[config.mk]
export PLATFORM = asap7
export DESIGN_NAME = pipe_scoreboard_flat
export DESIGN_NICKNAME = d
export VERILOG_FILES = /design/src/rtl/pipe_scoreboard_pkg.sv /design/src/rtl/pipe_scoreboard_if.sv /design/src/rtl/pipe_scoreboard_match_prio.sv /design/src/rtl/pipe_scoreboard.sv /design/src/flat_wrapper.sv
export SDC_FILE = /design/constraint.sdc
export NUM_CORES = 1
export LEC_CHECK = 0
export BUFFER_PORTS_ARGS = -buffer_cell BUFx2_ASAP7_75t_R
export CAP_MARGIN = 10
export CORE_MARGIN = 1
export CORE_UTILIZATION = 55
export CORNER = TC
export DETAILED_ROUTE_END_ITERATION = 10
export HOLD_SLACK_MARGIN = 8.0
export PLACE_DENSITY = 0.77
export SLEW_MARGIN = 20
export SYNTH_ARGS = -nofsm -noshare
export SYNTH_HDL_FRONTEND = slang
export SYNTH_SLANG_ARGS = --single-unit
[constraint.sdc]
# times in ps, capacitances in fF
create_clock -name clk -period 360 [get_ports clk]
set_input_delay 90 -clock clk [delete_from_list [all_inputs] [get_ports clk]]
set_output_delay 90 -clock clk [all_outputs]
set_load 2 [all_outputs]
[src/rtl/pipe_scoreboard_pkg.sv]
// Shared types for the ID-stage scoreboard: in-flight entry layout, default
// geometry and the forward-select encoding.
package pipe_scoreboard_pkg;

  localparam int SB_DEPTH_DEFAULT      = 3;
  localparam int SB_LOAD_READY_DEFAULT = 1;
  // Destination tags are stored at a fixed width so one struct serves any REG_W up to 8.
  localparam int SB_DEST_W             = 8;

  typedef struct packed {
    logic                 valid;
    logic                 writes;
    logic                 is_load;
    logic [SB_DEST_W-1:0] dest;
  } sb_entry_t;

  typedef enum logic [1:0] {
    FWD_RF  = 2'd0,
    FWD_EX  = 2'd1,
    FWD_MEM = 2'd2,
    FWD_WB  = 2'd3
  } fwd_sel_e;

  function automatic logic entry_live(input sb_entry_t e);
    return e.valid & e.writes;
  endfunction

endpackage

[src/rtl/pipe_scoreboard_if.sv]
// Signal bundle between the ID stage and the scoreboard: decoded control word
// in, forward selects and interlock out.
interface pipe_scoreboard_if #(
  parameter int NUM_REGS = 8,
  parameter int REG_W    = 3,
  parameter int SEL_W    = 2
);
  logic                id_valid;
  logic [REG_W-1:0]    id_sr1;
  logic [REG_W-1:0]    id_sr2;
  logic                id_uses_sr1;
  logic                id_uses_sr2;
  logic                id_writes_dest;
  logic [REG_W-1:0]    id_dest;
  logic                id_is_load;
  logic                mem_stall;
  logic                flush;

  logic                issue;
  logic                hazard_stall;
  logic [SEL_W-1:0]    fwd_sel_a;
  logic [SEL_W-1:0]    fwd_sel_b;
  logic [NUM_REGS-1:0] busy_mask;
  logic [15:0]         hazard_cycles;

  modport master (
    output id_valid, id_sr1, id_sr2, id_uses_sr1, id_uses_sr2,
           id_writes_dest, id_dest, id_is_load, mem_stall, flush,
    input  issue, hazard_stall, fwd_sel_a, fwd_sel_b, busy_mask, hazard_cycles
  );

  modport slave (
    input  id_valid, id_sr1, id_sr2, id_uses_sr1, id_uses_sr2,
           id_writes_dest, id_dest, id_is_load, mem_stall, flush,
    output issue, hazard_stall, fwd_sel_a, fwd_sel_b, busy_mask, hazard_cycles
  );
endinterface

[src/rtl/pipe_scoreboard_match_prio.sv]
// Priority picker over per-entry match bits; the lowest index (youngest
// in-flight instruction) wins.
module sb_match_prio #(
  parameter int DEPTH = 3,
  parameter int IDX_W = 2
) (
  input  logic [DEPTH-1:0] match,
  output logic [IDX_W-1:0] idx,
  output logic             hit
);

  always_comb begin
    idx = '0;
    hit = 1'b0;
    for (int k = DEPTH - 1; k >= 0; k--) begin
      if (match[k]) begin
        idx = IDX_W'(k);
        hit = 1'b1;
      end
    end
  end

endmodule

[src/rtl/pipe_scoreboard.sv]
// Hazard/forwarding scoreboard for the LC-3b pipeline: a shift register of
// in-flight destination tags beside ID, driving forward selects and the load-use stall.
module pipe_scoreboard
  import pipe_scoreboard_pkg::*;
#(
  parameter int NUM_REGS    = 8,
  parameter int REG_W       = 3,
  parameter int DEPTH       = SB_DEPTH_DEFAULT,
  parameter int LOAD_READY  = SB_LOAD_READY_DEFAULT,
  parameter int FLUSH_DEPTH = 1,
  parameter int SEL_W       = 2
) (
  input logic              clk,
  input logic              rst_n,
  pipe_scoreboard_if.slave sb
);

  sb_entry_t           entries [DEPTH];
  sb_entry_t           id_entry;
  logic [DEPTH-1:0]    match_a;
  logic [DEPTH-1:0]    match_b;
  logic [DEPTH-1:0]    early_load;
  logic [SEL_W-1:0]    idx_a;
  logic [SEL_W-1:0]    idx_b;
  logic                hit_a;
  logic                hit_b;
  logic                raw;
  logic                hazard_stall;
  logic                issue;
  logic [NUM_REGS-1:0] busy;
  logic [15:0]         hazard_cycles;

  // early_load marks loads whose data is not yet available for forwarding.
  always_comb begin
    match_a    = '0;
    match_b    = '0;
    early_load = '0;
    for (int k = 0; k < DEPTH; k++) begin
      match_a[k]    = entry_live(entries[k]) && sb.id_uses_sr1 &&
                      (entries[k].dest == SB_DEST_W'(sb.id_sr1));
      match_b[k]    = entry_live(entries[k]) && sb.id_uses_sr2 &&
                      (entries[k].dest == SB_DEST_W'(sb.id_sr2));
      early_load[k] = entries[k].is_load && (k < LOAD_READY);
    end
  end

  sb_match_prio #(.DEPTH(DEPTH), .IDX_W(SEL_W)) u_prio_a (
    .match (match_a),
    .idx   (idx_a),
    .hit   (hit_a)
  );

  sb_match_prio #(.DEPTH(DEPTH), .IDX_W(SEL_W)) u_prio_b (
    .match (match_b),
    .idx   (idx_b),
    .hit   (hit_b)
  );

  always_comb begin
    raw          = sb.id_valid &&
                   ((hit_a && early_load[idx_a]) || (hit_b && early_load[idx_b]));
    hazard_stall = raw && !sb.flush;
    issue        = sb.id_valid && !hazard_stall && !sb.mem_stall && !sb.flush;

    id_entry         = '0;
    id_entry.valid   = issue;
    id_entry.writes  = issue && sb.id_writes_dest;
    id_entry.is_load = issue && sb.id_is_load;
    id_entry.dest    = issue ? SB_DEST_W'(sb.id_dest) : '0;

    busy = '0;
    for (int r = 0; r < NUM_REGS; r++) begin
      for (int k = 0; k < DEPTH; k++) begin
        if (entry_live(entries[k]) && (entries[k].dest == SB_DEST_W'(r))) begin
          busy[r] = 1'b1;
        end
      end
    end
  end

  // The whole scoreboard freezes under mem_stall; a flush clears the youngest slots after the shift.
  always_ff @(posedge clk or negedge rst_n) begin
    if (!rst_n) begin
      for (int k = 0; k < DEPTH; k++) begin
        entries[k] <= '0;
      end
      hazard_cycles <= '0;
    end else if (!sb.mem_stall) begin
      for (int k = DEPTH - 1; k > 0; k--) begin
        entries[k] <= entries[k-1];
      end
      entries[0] <= id_entry;
      if (sb.flush) begin
        for (int k = 0; k < FLUSH_DEPTH && k < DEPTH; k++) begin
          entries[k] <= '0;
        end
      end
      if (hazard_stall && (hazard_cycles != 16'hFFFF)) begin
        hazard_cycles <= hazard_cycles + 16'd1;
      end
    end
  end

  assign sb.issue         = issue;
  assign sb.hazard_stall  = hazard_stall;
  assign sb.fwd_sel_a     = hit_a ? (idx_a + SEL_W'(1)) : SEL_W'(FWD_RF);
  assign sb.fwd_sel_b     = hit_b ? (idx_b + SEL_W'(1)) : SEL_W'(FWD_RF);
  assign sb.busy_mask     = busy;
  assign sb.hazard_cycles = hazard_cycles;

endmodule

[src/flat_wrapper.sv]
// flat-port wrapper written by rule: the top's interface ports become plain ports
module pipe_scoreboard_flat import pipe_scoreboard_pkg::*;
#(
  parameter int NUM_REGS    = 8,
  parameter int REG_W       = 3,
  parameter int DEPTH       = SB_DEPTH_DEFAULT,
  parameter int LOAD_READY  = SB_LOAD_READY_DEFAULT,
  parameter int FLUSH_DEPTH = 1,
  parameter int SEL_W       = 2
)
  (clk, rst_n, sb_id_valid, sb_id_sr1, sb_id_sr2, sb_id_uses_sr1, sb_id_uses_sr2, sb_id_writes_dest, sb_id_dest, sb_id_is_load, sb_mem_stall, sb_flush, sb_issue, sb_hazard_stall, sb_fwd_sel_a, sb_fwd_sel_b, sb_busy_mask, sb_hazard_cycles);
  pipe_scoreboard_if #(.NUM_REGS(NUM_REGS), .REG_W(REG_W), .SEL_W(SEL_W)) sb_i ();
  input logic clk;
  input logic rst_n;
  input wire logic [$bits(sb_i.id_valid)-1:0] sb_id_valid;
  input wire logic [$bits(sb_i.id_sr1)-1:0] sb_id_sr1;
  input wire logic [$bits(sb_i.id_sr2)-1:0] sb_id_sr2;
  input wire logic [$bits(sb_i.id_uses_sr1)-1:0] sb_id_uses_sr1;
  input wire logic [$bits(sb_i.id_uses_sr2)-1:0] sb_id_uses_sr2;
  input wire logic [$bits(sb_i.id_writes_dest)-1:0] sb_id_writes_dest;
  input wire logic [$bits(sb_i.id_dest)-1:0] sb_id_dest;
  input wire logic [$bits(sb_i.id_is_load)-1:0] sb_id_is_load;
  input wire logic [$bits(sb_i.mem_stall)-1:0] sb_mem_stall;
  input wire logic [$bits(sb_i.flush)-1:0] sb_flush;
  output wire logic [$bits(sb_i.issue)-1:0] sb_issue;
  output wire logic [$bits(sb_i.hazard_stall)-1:0] sb_hazard_stall;
  output wire logic [$bits(sb_i.fwd_sel_a)-1:0] sb_fwd_sel_a;
  output wire logic [$bits(sb_i.fwd_sel_b)-1:0] sb_fwd_sel_b;
  output wire logic [$bits(sb_i.busy_mask)-1:0] sb_busy_mask;
  output wire logic [$bits(sb_i.hazard_cycles)-1:0] sb_hazard_cycles;
  assign sb_i.id_valid = sb_id_valid;
  assign sb_i.id_sr1 = sb_id_sr1;
  assign sb_i.id_sr2 = sb_id_sr2;
  assign sb_i.id_uses_sr1 = sb_id_uses_sr1;
  assign sb_i.id_uses_sr2 = sb_id_uses_sr2;
  assign sb_i.id_writes_dest = sb_id_writes_dest;
  assign sb_i.id_dest = sb_id_dest;
  assign sb_i.id_is_load = sb_id_is_load;
  assign sb_i.mem_stall = sb_mem_stall;
  assign sb_i.flush = sb_flush;
  assign sb_issue = sb_i.issue;
  assign sb_hazard_stall = sb_i.hazard_stall;
  assign sb_fwd_sel_a = sb_i.fwd_sel_a;
  assign sb_fwd_sel_b = sb_i.fwd_sel_b;
  assign sb_busy_mask = sb_i.busy_mask;
  assign sb_hazard_cycles = sb_i.hazard_cycles;
  pipe_scoreboard #(.NUM_REGS(NUM_REGS), .REG_W(REG_W), .DEPTH(DEPTH), .LOAD_READY(LOAD_READY), .FLUSH_DEPTH(FLUSH_DEPTH), .SEL_W(SEL_W)) u_core (.clk(clk), .rst_n(rst_n), .sb(sb_i));
endmodule
==> results of run 1 <==
## routing by layer
| layer | global-route usage [%] | up-vias | wire length, um |
|---|---|---|---|
| M1 | - | 889 | - |
| M2 | 19.2 | 1258 | 208 |
| M3 | 15.7 | 137 | 283 |
| M4 | 2.45 | 40 | 59 |
| M5 | 3.58 | 0 | 33 |
| M6 | 0 | 0 | 0 |
| M7 | 0 | - | 0 |
## registers in the layout (all words and copies together), names as in the netlist
signal                   count
u_core.sb.hazard_cycles     16
u_core.entries              15
u_core.early_load            1
## how the worst max path moves through the flow
stage	cells after the start	slack, ps	from	to
6_report	5	-17	u_core.entries[24]	sb_issue
5_1_grt	6	-26	u_core.entries[22]	sb_issue
4_1_cts	5	-23	u_core.entries[24]	sb_issue
3_5_place_dp	6	6	sb_id_sr2[2]	sb_issue
3_3_place_gp	6	9	sb_id_sr2[2]	sb_issue
2_1_floorplan	5	25	sb_id_sr1[2]	sb_issue
## where the power goes
| part | leakage (nW) | switching (mW) | total, mW | internal [mW] |
|---|---|---|---|---|
| Combinational | 27.3 | 0.0295 | 0.0621 | 0.0325 |
| Clock | 0.341 | 0.0304 | 0.0447 | 0.0143 |
| Sequential | 5.41 | 0.00614 | 0.0874 | 0.0813 |
| Total | 33.1 | 0.0661 | 0.194 | 0.128 |
## through the flow
stage | worst slack [ps] | cell area [um2] | utilization (%) | total power, mW
5_1_grt | -26.1 | 39.5 | 73.2 | 0.201
3_3_place_gp | 9.32 | 37.5 | 69.6 | 0.144
4_1_cts | -23.0 | 38.6 | 71.6 | 0.191
3_5_place_dp | 5.98 | 37.5 | 69.6 | 0.145
2_1_floorplan | 24.9 | 32.1 | - | 0.130
6_report | -16.8 | 39.5 | 73.2 | 0.194
## logic make-up after synthesis
group / count (synthesis) / synth area share (%)
buf+inv: 52 / 9.21
other cells: 1 / 0.142
simple gates: 75 / 23.2
xor+xnor: 29 / 15.6
flops: 32 / 39.5
compound gates: 32 / 12.3
## area by class of cell
cell class | instances | area (um2)
clock buffer | 5 | 0.365
inverter | 37 | 1.66
tie | 32 | 1.40
sequential | 32 | 12.1
fill | 306 | 14.4
tap | 54 | 1.57
multi-input combinational | 136 | 15.8
timing repair buffer | 79 | 6.53
## worst max-delay path: stages (launching register included)
cell and delay (ps):
DFFASRHQNx1 81, XNOR2x1 30, OR5x1 54, AO21x1 32, AND4x1 21, BUFx3 20
## synthesized netlist by cell type
cell type,instances
XOR2x2,12
DFFASRHQNx1,32
AND4x1,10
AND3x1,6
OR5x1,6
TIEHIx1,1
XNOR2x2,7
NOR3x1,1
OR2x2,6
BUFx3,3
NAND2x1,9
AO21x1,2
XNOR2x1,10
OR3x1,13
OR4x1,4
AO221x2,1
AO222x2,1
BUFx6f,1
AO33x2,3
BUFx2,11
OA21x2,11
INVx1,37
AND5x1,4
NOR2x1,8
AO22x1,5
AND2x2,8
OAI21x1,7
AOI21x1,2
## timing repair
| item | 4_1_cts | 5_1_grt |
|---|---|---|
| setup endpoints to repair | 9 | 9 |
| gates resized for setup | 10 | 7 |
| endpoints found under the hold margin | 0 | 0 |
| cloned | 0 | 0 |
| setup buffers | 7 | 7 |
| pin swaps | 5 | 3 |
==> results.py, run 1 <==
metrics = {
    "flow_run": {
        "max-cap-violations": 0,
    },
    "grt": {
        "grt_usage_pct": 8.33,
        "grt_max_degree": 33,
        "grt.overflow.total": 0,
        "grt_pass1_wl_um": 969,
        "grt_pass1_vias": 2284,
    },
    "cells_and_area": {
        "final_nets": 341,
        "syn_to_final_growth_pct": 28.6,
        "antennaDiodeCount": 0,
        "drive_above_1_share_pct": 42.4,
        "final_cell_mix": "BUFx2, BUFx3, INVx1",
        "instances_no_fill": 375,
        "layout_commonest_cell": "BUFx2",
    },
    "cts": {
        "clk_path_buf_depth": 2,
        "cts-root-buf": "BUFx2",
        "cts-buffers-inserted": 5,
        "ctsHoldBuffers": 0,
        "insertion_delay_ps": 49,
        "clkTransAtPathRegs_ps": 26,
        "cts_tree": "done",
        "cts_max_level": 2,
        "clock-sinks": 32,
    },
    "synth": {
        "synth_seq_cells": 32,
        "synthTopCellsByArea": "DFFASRHQNx1, XOR2x2, XNOR2x1",
        "synthDistinctLibCells": 28,
        "seq_area_frac_synth_pct": 39.5,
        "yosysWarnings": 1,
        "synth_area_leader_cell": "DFFASRHQNx1",
        "netlist_area_um2": 30.7,
        "synth_cells": 221,
        "postSynthAreaPerCell_um2": 0.139,
        "yosys.area.top_type_share_pct": 39.5,
    },
    "sta": {
        "finalHoldViolCount": 0,
        "layout_setup_ws_ps": -16.8,
        "relSlewSlack_pct": 55.3,
        "tightestPinTransition_ps": 143,
        "rsz0062_at_grt": "true",
        "finClkSkew_ps": 3.89,
        "fin_tns_setup_ps": -30.4,
        "maxSlewViolCount": 0,
        "period_needed_ps": 377,
        "fmax_mhz": 2650,
        "hold_ws_ps": 57.3,
        "finalCritPeriodShare_pct": 105,
        "setup_violations": 4,
    },
    "placement": {
        "hpwl_um": 444,
        "io_buffers": 47,
        "routabilityCongestion": 0.554,
        "dp_cells": 357,
    },
    "worst_hold_path": {
        "holdCritPathClass": "in2async",
    },
    "die": {
        "rows": 27,
        "dieArea_um2": 89.7,
        "boundaryPins": 48,
        "coreArea_um2": 53.9,
        "start_util_pct": 56.9,
        "die_w_um": 9.47,
        "die_y_um": 9.47,
    },
    "pwr": {
        "peakVddDrop_uv": 1630,
        "power.density_nw_per_um2": 4920,
        "leakage_nw": 33.1,
    },
    "setup_path": {
        "cp_max_fo": 3,
        "cp-start-kind": "register",
        "critPathCaptureType": "output port",
        "setup.worst_path.class": "reg2out",
        "r2r_start": "u_core.entries[24]",
        "cp.arrival_ps": 287,
        "cp.required_ps": 270,
        "rr_worst_depth": 5,
        "r2r_end": "u_core.sb.hazard_cycles[4]",
        "rrSetupSlack_ps": 34,
    },
    "routing": {
        "avgViaCountPerCell": 6.20,
        "drc": 0,
        "totalWireLength_um": 584,
        "drt_iter0_drc": 46,
        "dr.pass1.iters": 3,
        "wl_per_cell_um": 1.56,
        "vias": 2324,
        "ant_nets": 0,
    },
    "outcome": {
        "violations": "setup timing",
        "status": "complete, but fails checks",
    },
}
No activity file was read; power rests on OpenSTA's default activity.
==> run 2: changes to the inputs <==
--- a/config.mk
+++ b/config.mk
@@ -13,6 +13,7 @@
 export DETAILED_ROUTE_END_ITERATION = 10
 export HOLD_SLACK_MARGIN = 8.0
 export PLACE_DENSITY = 0.77
+export REMOVE_ABC_BUFFERS = 1
 export SLEW_MARGIN = 20
 export SYNTH_ARGS = -nofsm -noshare
 export SYNTH_HDL_FRONTEND = slang
==> results.py, run 2 (synthesized netlist as in run 1, its figures left out) <==
metrics = {
    "outcome": {
        "status": "complete, but fails checks",
        "violations": "setup timing",
    },
    "grt": {
        "grt_usage_pct": 8.95,
        "grt_max_degree": 33,
        "grt.overflow.total": 0,
        "grt_pass1_vias": 2281,
        "grt_pass1_wl_mm": 1.03,
    },
    "die": {
        "start_util_pct": 56.9,
        "die_y_um": 9.47,
        "coreArea_um2": 53.9,
        "rows": 27,
        "die_w_um": 9.47,
        "boundaryPins": 48,
        "dieArea_um2": 89.7,
    },
    "sta": {
        "finalCritPeriodShare_pct": 103,
        "finClkSkew_ps": 4.63,
        "maxSlewViolCount": 0,
        "relSlewSlack_pct": 53.4,
        "setup_violations": 6,
        "layout_setup_ws_ps": -12.5,
        "period_needed_ps": 373,
        "fmax_mhz": 2680,
        "finalHoldViolCount": 0,
        "rsz0062_at_grt": "true",
        "fin_tns_setup_ps": -29.1,
        "tightestPinTransition_ps": 149,
    },
    "cts": {
        "clock-sinks": 32,
        "cts-buffers-inserted": 5,
        "insertion_delay_ps": 50,
        "cts-root-buf": "BUFx2",
        "cts_max_level": 2,
        "clkTransAtPathRegs_ps": 26,
        "cts_tree": "done",
        "clk_path_buf_depth": 2,
    },
    "cells_and_area": {
        "largest_reg_flops": 16,
        "regMostFlops": "u_core.sb.hazard_cycles",
        "final_cell_mix": "BUFx2, INVx1, BUFx3",
        "final_nets": 343,
        "post-route-util_pct": 74.2,
        "antennaDiodeCount": 0,
        "syn_to_final_growth_pct": 30.3,
        "layout_commonest_cell": "BUFx2",
        "instances_no_fill": 377,
        "final_cell_area_um2": 40.0,
        "drive_above_1_share_pct": 43.0,
        "nFillCells": 294,
    },
    "routing": {
        "m2_length_um": 221,
        "avgViaCountPerCell": 6.27,
        "wl_m4_um": 77,
        "vias": 2364,
        "drc": 0,
        "dr.pass1.iters": 3,
        "m3RoutedLength_um": 303,
        "ant_nets": 0,
        "totalWireLength_um": 633,
        "drt_iter0_drc": 79,
        "wl_per_cell_um": 1.68,
    },
    "worst_hold_path": {
        "holdCritPathClass": "in2async",
    },
    "setup_path": {
        "critPathCaptureType": "output port",
        "cp_max_fo": 3,
        "crit_buf_inv": 3,
        "slowest_stage": "DFFASRHQNx1",
        "cpPeakStageDelay_ps": 83,
        "cp_cell_sequence": "XNOR2x1 > OR5x1 > AO21x1 > BUFx3 > INVx2 > BUFx6f",
        "rrSetupSlack_ps": 23,
        "cp.arrival_ps": 283,
        "cp-start-kind": "register",
        "crit_family": "flip-flops",
        "setup.worst_path.class": "reg2out",
        "cp.required_ps": 270,
    },
    "placement": {
        "placed_area_um2": 37.6,
        "hpwl_um": 475,
        "dp_cells": 357,
        "io_buffers": 47,
        "routabilityCongestion": 0.600,
        "pre_cts_ws_ps": -22.7,
    },
    "pwr": {
        "leakage_nw": 34.4,
        "peakVddDrop_uv": 1600,
        "power.density_nw_per_um2": 4920,
    },
    "flow_run": {
        "max-cap-violations": 0,
    },
}
run 2: cell types whose count changed in the layout (fill, tap and decap cells not counted), sizes merged:
cell  previous run  this run
BUF             84        86
run 2: routing by layer:
metal  up-vias  GRT usage (%)  share of wire (%)
M1         894              -                  -
M2        1260           19.8                 35
M3         175           17.5                 48
M4          35           2.87                 12
M5           0           3.72                4.9
M6           0              0                  0
M7           -              0                  0
run 2: metrics by stage:
step / hold slack, ps / power (mW)
2_1_floorplan: 61.1 / 0.125
3_3_place_gp: 64.5 / 0.145
3_5_place_dp: 65.4 / 0.145
4_1_cts: 55.8 / 0.196
5_1_grt: 53.1 / 0.203
6_report: 55.3 / 0.197
run 2: cell type report:
type | instances | area [um2] | area share (%)
multi-input combinational | 136 | 15.8 | 39.6
tap | 54 | 1.57 | 3.93
timing repair buffer | 81 | 7.06 | 17.6
sequential | 32 | 12.1 | 30.3
inverter | 37 | 1.66 | 4.15
clock buffer | 5 | 0.365 | 0.911
tie | 32 | 1.40 | 3.50
run 2: report_power, final:
| group | internal, mW | total, mW | switching, mW | leakage [nW] |
|---|---|---|---|---|
| combinational | 0.0340 | 0.0644 | 0.0304 | 28.7 |
| sequential | 0.0813 | 0.0873 | 0.00600 | 5.41 |
| clock | 0.0143 | 0.0451 | 0.0309 | 0.341 |
| total | 0.130 | 0.197 | 0.0672 | 34.4 |
run 2: worst reg2reg max path: stages, from the launching register on:
cell and delay (ps):
DFFASRHQNx1 83, XNOR2x1 31, OR5x1 48, BUFx3 25
AO221x2 50, OR5x1 54, XNOR2x2 30
run 2: worst paths after layout:
kind                                        startpoint                     endpoint  depth (start not counted)
hold / removal                                   rst_n   u_core.sb.hazard_cycles[7]                          1
setup / recovery                    u_core.entries[22]              sb_hazard_stall                          6
min in group clk                         sb_id_is_load         u_core.early_load[0]                          2
max in group asynchronous                        rst_n   u_core.sb.hazard_cycles[8]                          1
setup reg to reg                    u_core.entries[22]   u_core.sb.hazard_cycles[4]                          6
hold reg to reg            u_core.sb.hazard_cycles[15]  u_core.sb.hazard_cycles[15]                          1
run 2: timing repair:
| item | in CTS | in global routing |
|---|---|---|
| pin swaps | 6 | 5 |
| endpoints found under the hold margin | 0 | 0 |
| hold buffers | 0 | 0 |
| resized for setup | 15 | 6 |
| setup buffers | 15 | 0 |
| setup endpoints to repair | 9 | 9 |
